===== src/rtl/core_defs_pkg.sv =====
// Shared RV32I encoding constants, instruction kinds and field bundle
// used by the program-loader encoder.
package core_defs_pkg;

  localparam int unsigned INSTR_W = 32;

  localparam logic [6:0] OP_RTYPE = 7'b0110011;
  localparam logic [6:0] OP_ADDI  = 7'b0010011;
  localparam logic [6:0] OP_LW    = 7'b0000011;
  localparam logic [6:0] OP_SW    = 7'b0100011;
  localparam logic [6:0] OP_BEQ   = 7'b1100011;

  localparam logic [2:0] F3_ADDI  = 3'b000;
  localparam logic [2:0] F3_LW_SW = 3'b010;
  localparam logic [2:0] F3_BEQ   = 3'b000;

  typedef enum logic [2:0] {
    KIND_R    = 3'd0,
    KIND_ADDI = 3'd1,
    KIND_LW   = 3'd2,
    KIND_SW   = 3'd3,
    KIND_BEQ  = 3'd4
  } kind_e;

  typedef enum logic {
    ST_LOAD = 1'b0,
    ST_FULL = 1'b1
  } state_e;

  typedef struct packed {
    logic [2:0]  funct3;
    logic        funct7b5;
    logic [4:0]  rd;
    logic [4:0]  rs1;
    logic [4:0]  rs2;
    logic [12:0] imm;
  } instr_fields_t;

  // A 13-bit immediate fits a signed 12-bit field when its top two bits agree.
  function automatic logic imm_fits12(input logic [12:0] imm);
    return imm[12] == imm[11];
  endfunction

endpackage


===== src/rtl/instr_field_packer.sv =====
// Combinational packer: instruction kind + symbolic fields -> RV32I word
// and a legality flag (known kind, immediate in range).
module instr_field_packer
  import core_defs_pkg::*;
(
  input  logic [2:0]         i_kind,
  input  instr_fields_t      i_fields,
  output logic [INSTR_W-1:0] o_word_c,
  output logic               o_legal_c
);

  logic [12:0] w_imm;
  assign w_imm = i_fields.imm;

  always_comb begin
    o_word_c  = '0;
    o_legal_c = 1'b0;
    case (i_kind)
      KIND_R: begin
        o_word_c  = {1'b0, i_fields.funct7b5, 5'b0, i_fields.rs2, i_fields.rs1,
                     i_fields.funct3, i_fields.rd, OP_RTYPE};
        o_legal_c = 1'b1;
      end
      KIND_ADDI: begin
        o_word_c  = {w_imm[11:0], i_fields.rs1, F3_ADDI, i_fields.rd, OP_ADDI};
        o_legal_c = imm_fits12(w_imm);
      end
      KIND_LW: begin
        o_word_c  = {w_imm[11:0], i_fields.rs1, F3_LW_SW, i_fields.rd, OP_LW};
        o_legal_c = imm_fits12(w_imm);
      end
      KIND_SW: begin
        o_word_c  = {w_imm[11:5], i_fields.rs2, i_fields.rs1, F3_LW_SW,
                     w_imm[4:0], OP_SW};
        o_legal_c = imm_fits12(w_imm);
      end
      KIND_BEQ: begin
        // Branch offsets are halfword aligned, so bit 0 is never encoded.
        o_word_c  = {w_imm[12], w_imm[10:5], i_fields.rs2, i_fields.rs1, F3_BEQ,
                     w_imm[4:1], w_imm[11], OP_BEQ};
        o_legal_c = ~w_imm[0];
      end
      default: ;
    endcase
  end

endmodule


===== src/rtl/instr_encoder_loader.sv =====
// Encodes symbolic instructions and streams them into imem through a
// one-cycle registered write port, filling sequential word addresses.
module instr_encoder_loader
  import core_defs_pkg::*;
#(
  parameter int unsigned ADDR_W    = 8,
  parameter int unsigned BASE_ADDR = 0,
  parameter int unsigned DEPTH     = 256
) (
  input  logic                 clk_i,
  input  logic                 rst_i,
  input  logic                 clear_i,
  input  logic                 valid_i,
  output logic                 ready_o,
  input  logic [2:0]           kind_i,
  input  logic [2:0]           funct3_i,
  input  logic                 funct7b5_i,
  input  logic [4:0]           rd_i,
  input  logic [4:0]           rs1_i,
  input  logic [4:0]           rs2_i,
  input  logic [12:0]          imm_i,
  output logic                 we_o,
  output logic [ADDR_W-1:0]    addr_o,
  output logic [INSTR_W-1:0]   wdata_o,
  output logic [ADDR_W:0]      count_o,
  output logic                 full_o,
  output logic                 err_o
);

  localparam int unsigned CNT_W = ADDR_W + 1;

  state_e               r_state, w_state_nxt;
  logic [ADDR_W-1:0]    r_ptr, w_ptr_nxt;
  logic [CNT_W-1:0]     r_count, w_count_nxt;
  logic                 r_err, w_err_nxt;
  logic                 r_we, w_we_nxt;
  logic [ADDR_W-1:0]    r_addr, w_addr_nxt;
  logic [INSTR_W-1:0]   r_wdata, w_wdata_nxt;

  instr_fields_t        w_fields;
  logic [INSTR_W-1:0]   w_word;
  logic                 w_legal;
  logic                 w_accept;

  assign w_fields = '{funct3: funct3_i, funct7b5: funct7b5_i, rd: rd_i,
                      rs1: rs1_i, rs2: rs2_i, imm: imm_i};

  instr_field_packer u_packer (
    .i_kind    (kind_i),
    .i_fields  (w_fields),
    .o_word_c  (w_word),
    .o_legal_c (w_legal)
  );

  assign ready_o  = (r_state == ST_LOAD) && !rst_i && !clear_i;
  assign w_accept = valid_i && ready_o;

  // Next-state and next-output logic; illegal accepts only raise the sticky error.
  always_comb begin
    w_state_nxt = r_state;
    w_ptr_nxt   = r_ptr;
    w_count_nxt = r_count;
    w_err_nxt   = r_err;
    w_we_nxt    = 1'b0;
    w_addr_nxt  = r_addr;
    w_wdata_nxt = r_wdata;
    if (clear_i) begin
      w_state_nxt = ST_LOAD;
      w_ptr_nxt   = ADDR_W'(BASE_ADDR);
      w_count_nxt = '0;
      w_err_nxt   = 1'b0;
    end else if (w_accept) begin
      if (w_legal) begin
        w_we_nxt    = 1'b1;
        w_addr_nxt  = r_ptr;
        w_wdata_nxt = w_word;
        w_ptr_nxt   = r_ptr + ADDR_W'(1);
        w_count_nxt = r_count + CNT_W'(1);
        if (w_count_nxt == CNT_W'(DEPTH)) begin
          w_state_nxt = ST_FULL;
        end
      end else begin
        w_err_nxt = 1'b1;
      end
    end
  end

  always_ff @(posedge clk_i) begin
    if (rst_i) begin
      r_state <= ST_LOAD;
      r_ptr   <= ADDR_W'(BASE_ADDR);
      r_count <= '0;
      r_err   <= 1'b0;
      r_we    <= 1'b0;
      r_addr  <= '0;
      r_wdata <= '0;
    end else begin
      r_state <= w_state_nxt;
      r_ptr   <= w_ptr_nxt;
      r_count <= w_count_nxt;
      r_err   <= w_err_nxt;
      r_we    <= w_we_nxt;
      r_addr  <= w_addr_nxt;
      r_wdata <= w_wdata_nxt;
    end
  end

  assign we_o    = r_we;
  assign addr_o  = r_addr;
  assign wdata_o = r_wdata;
  assign count_o = r_count;
  assign full_o  = (r_state == ST_FULL);
  assign err_o   = r_err;

endmodule

===== config.mk =====
export PLATFORM = asap7
export DESIGN_NAME = instr_encoder_loader
export DESIGN_NICKNAME = d
export VERILOG_FILES = /design/src/rtl/core_defs_pkg.sv /design/src/rtl/instr_field_packer.sv /design/src/rtl/instr_encoder_loader.sv
export SDC_FILE = /design/constraint.sdc
export NUM_CORES = 1
export LEC_CHECK = 0
export BUFFER_PORTS_ARGS = -buffer_cell BUFx4_ASAP7_75t_R
export CAP_MARGIN = 40
export CORE_MARGIN = 1
export CORE_UTILIZATION = 45
export CORNER = BC
export DETAILED_ROUTE_END_ITERATION = 12
export GPL_ROUTABILITY_DRIVEN = 0
export PLACE_DENSITY = 0.7
export SETUP_SLACK_MARGIN = 10.0
export SYNTH_ARGS = -nofsm -noshare
export SYNTH_HDL_FRONTEND = slang
export SYNTH_SLANG_ARGS = --single-unit

===== constraint.sdc =====
# times in ps, capacitances in fF
create_clock -name clk_i -period 245 [get_ports clk_i]
set_input_delay 36.75 -clock clk_i [delete_from_list [all_inputs] [get_ports clk_i]]
set_output_delay 36.75 -clock clk_i [all_outputs]
set_load 2 [all_outputs]

==> impl_results.md <==
- Status: finished clean
- Slew @ Worst Pin: approximately 83 ps
- Area grow syn2layout: 29.5%
- Worst reg2reg startpoint: full_o
- Die ar.: 128 µm²
- Die X: 11.3 µm
- CTS tree: done
- Hpwl dp: 629 µm
- Fin crit period: between 200 and 250 ps
- Startpoint types: flip-flop
- Hold path start: rst_i
- Post-DRT Antenna Nets: 0
- Multi-input gate area: 18.3 µm²
- Vias in the first global route: 2977
- Arrival time worst endpoint: 248 ps
- # H-tree levels: 3
- Post-CTS Setup Inserts: 0
- Post_cts resized: 0
- Placed Area: 49.1 µm²
- Residual DRC: 0
- Final Slew Violations: 0
- Synth unique cells: 32
- Post-layout nets: roughly 430
- FMAX: 4.73 GHz
- Setup violators final: 0
- Setup TNS: 0 ps
- CTS Buf Count: 9
- Fin. Hold Viols: 0
- Total GRT Usage: 0.0817
- Hold_buf cts: 0
- Yosys top cell by area: DFFHQNx1
- Peak supply drop: 5.03 mV
- Vias/cell: about 6.5
- Fraction of layout cells with a size suffix above 1: 0.474
- # diodes: 0
- Setup crit end kind: flip-flop
- IO Count: 92
- Top post-synthesis cells by area: DFFHQNx1, OA211x2, INVx1
- Clk slew on worst S/H paths: 22 ps
- Placeable Area: 85.3 µm²
- # clock sinks: 57
- Worst-Skew Late Latency: 44 ps
- Final wirelength: 821 µm
- RSZ-0062 raised after global routing: false
- Sequential fraction of the synthesis area: 0.425
- Drt pass-1 iters: 6
- Cells after Synth: 305
- First-pass GRT wire length: 1.32 mm
- Largest net degree at the start of global routing: 34
- Slew headroom: 0.739
- Design Power: 0.715 mW
- Fillers: 486
- Critical path class: flip-flop to flip-flop
- Root Driver: BUFx2
- Mean post-synth cell area: 0.128 µm²
- Clock buffer depth: 2
- # rows: 34
- Leakage: 34.4 nW
- Crit path required time: about 280 ps
- Vias: 3009
- Global route total overflow: 0
- PortBufs: 89
- Max-cap violation count: 0
- Register area: 16.6 µm²
- Mapped Area: 39.1 µm²
- Worst clock skew: 3.56 ps
- DRT iter0 DRCs: 35
- PwrDens: 14100 nW/µm²
- Reg2Reg Setup Slack: 34 ps
- Ys Warns: 1
- Worst Setup SP: full_o
- Class of the worst hold path: input pin to flip-flop
- Synth Register Bits: 57
- Die Y: approximately 11 µm
- Largest fanout on the critical path: 33
- Tcrit/Tclk final: 0.863
- Starting Density: 0.458
- Post-route cell area: 50.6 µm²
- WL per Instance: approximately 1.8 µm
- Area share of the largest cell type after synthesis: 0.425
==> logic make-up after synthesis <==
group / synth area share
simple gates: 0.204
flops: 0.425
buf+inv: 0.105
compound gates: 0.224
xor+xnor: 0.0414
other cells: 0.00112
==> metrics by stage <==
step                      setup slack [ps]  hold WS, ps  cells   util
after floorplan                       51.7         31.5    306      -
after global placement                27.9         43.6    450  0.576
after detailed placement              26.4         43.4    450  0.576
after CTS                             37.2         3.88    465  0.594
after global routing                  24.1         2.87    465  0.594
final                                 33.6         4.96    465  0.594
==> final cells by class <==
type | count | area share
Clock buffer | 14 | 0.0282
Timing Repair Buffer | 94 | 0.190
Inverter | 56 | 0.0489
Multi-Input combinational cell | 173 | 0.362
Tap cell | 68 | 0.0392
Tie cell | 2 | 0.00173
Clock inverter | 1 | 0.00144
Sequential cell | 57 | 0.328
==> critical path: stages, from the launching register on <==
cell and delay [ps]:
DFFHQNx1 47, NAND2x1 22, NOR2x1 18, NAND2x2 29, INVx3 32, XNOR2x2 30, AND2x2 14
==> synth_stat cells (all sizes together) <==
cell and instances:
AO222 1, OR5 4, OAI22 1, OA22 1
XNOR2 7, OA21 14, AO22 12, AO221 6
XOR2 3, TIELO 1, NAND2 15, BUF 18
OR3 9, OR2 3, AND3 18, AO21 13
AOI21 2, AND2 27, OA211 22, INV 56
AND4 1, OAI21 4, NOR2 5, OR4 5
DFFHQN 57
==> path summary, 6_finish.rpt <==
path | endpoint | cells past startpoint
worst min-delay path | wdata_o[4] | 2
worst min register to register | r_ptr[5] | 1
worst max-delay path | count_o[0] | 6
worst max register to register | count_o[0] | 6
==> report_power, final <==
group	total (mW)	internal (mW)	leakage, nW	switching (mW)
Combinational	0.0984	0.0534	23.9	0.0450
Clock	0.256	0.130	1.11	0.126
Sequential	0.360	0.358	9.39	0.00194
==> sequential cells by signal, summed over array words and instances, names as in the netlist <==
| signal | flops |
|---|---|
| full_o | 1 |
| wdata_o | 29 |
| err_o | 1 |
| count_o | 9 |
| addr_o | 8 |
| r_ptr | 8 |
| we_o | 1 |
==> placed cells by master, fill, tap and decap left out <==
cell / instances
AO222x2: 1
NAND2x1: 14
AND2x2: 27
BUFx4f: 2
OA211x2: 22
BUFx6f: 2
OR4x1: 5
OR5x1: 4
TIELOx1: 2
DFFHQNx1: 57
BUFx2: 10
AO22x1: 12
BUFx12: 2
OA22x2: 1
BUFx3: 3
XNOR2x1: 1
INVx1: 55
XOR2x2: 3
NAND2x2: 1
OAI22x1: 1
OR2x6: 1
BUFx4: 89
AOI21x1: 2
OA21x2: 14
AO221x1: 6
OR3x1: 9
INVx3: 2
XNOR2x2: 6
AO21x1: 13
AND3x1: 18
NOR2x1: 5
OAI21x1: 4
AND4x1: 1
OR2x2: 2
==> layer usage <==
metal / track usage / routed length [µm] / vias up
M1: - / - / 1193
M5: 0.0343 / 53 / 0
M3: 0.147 / 353 / 220
M6: 0 / 0 / 0
M4: 0.0469 / 113 / 56
M2: 0.176 / 301 / 1540
M7: 0 / 0 / -
(Power assumes the default switching activity.)
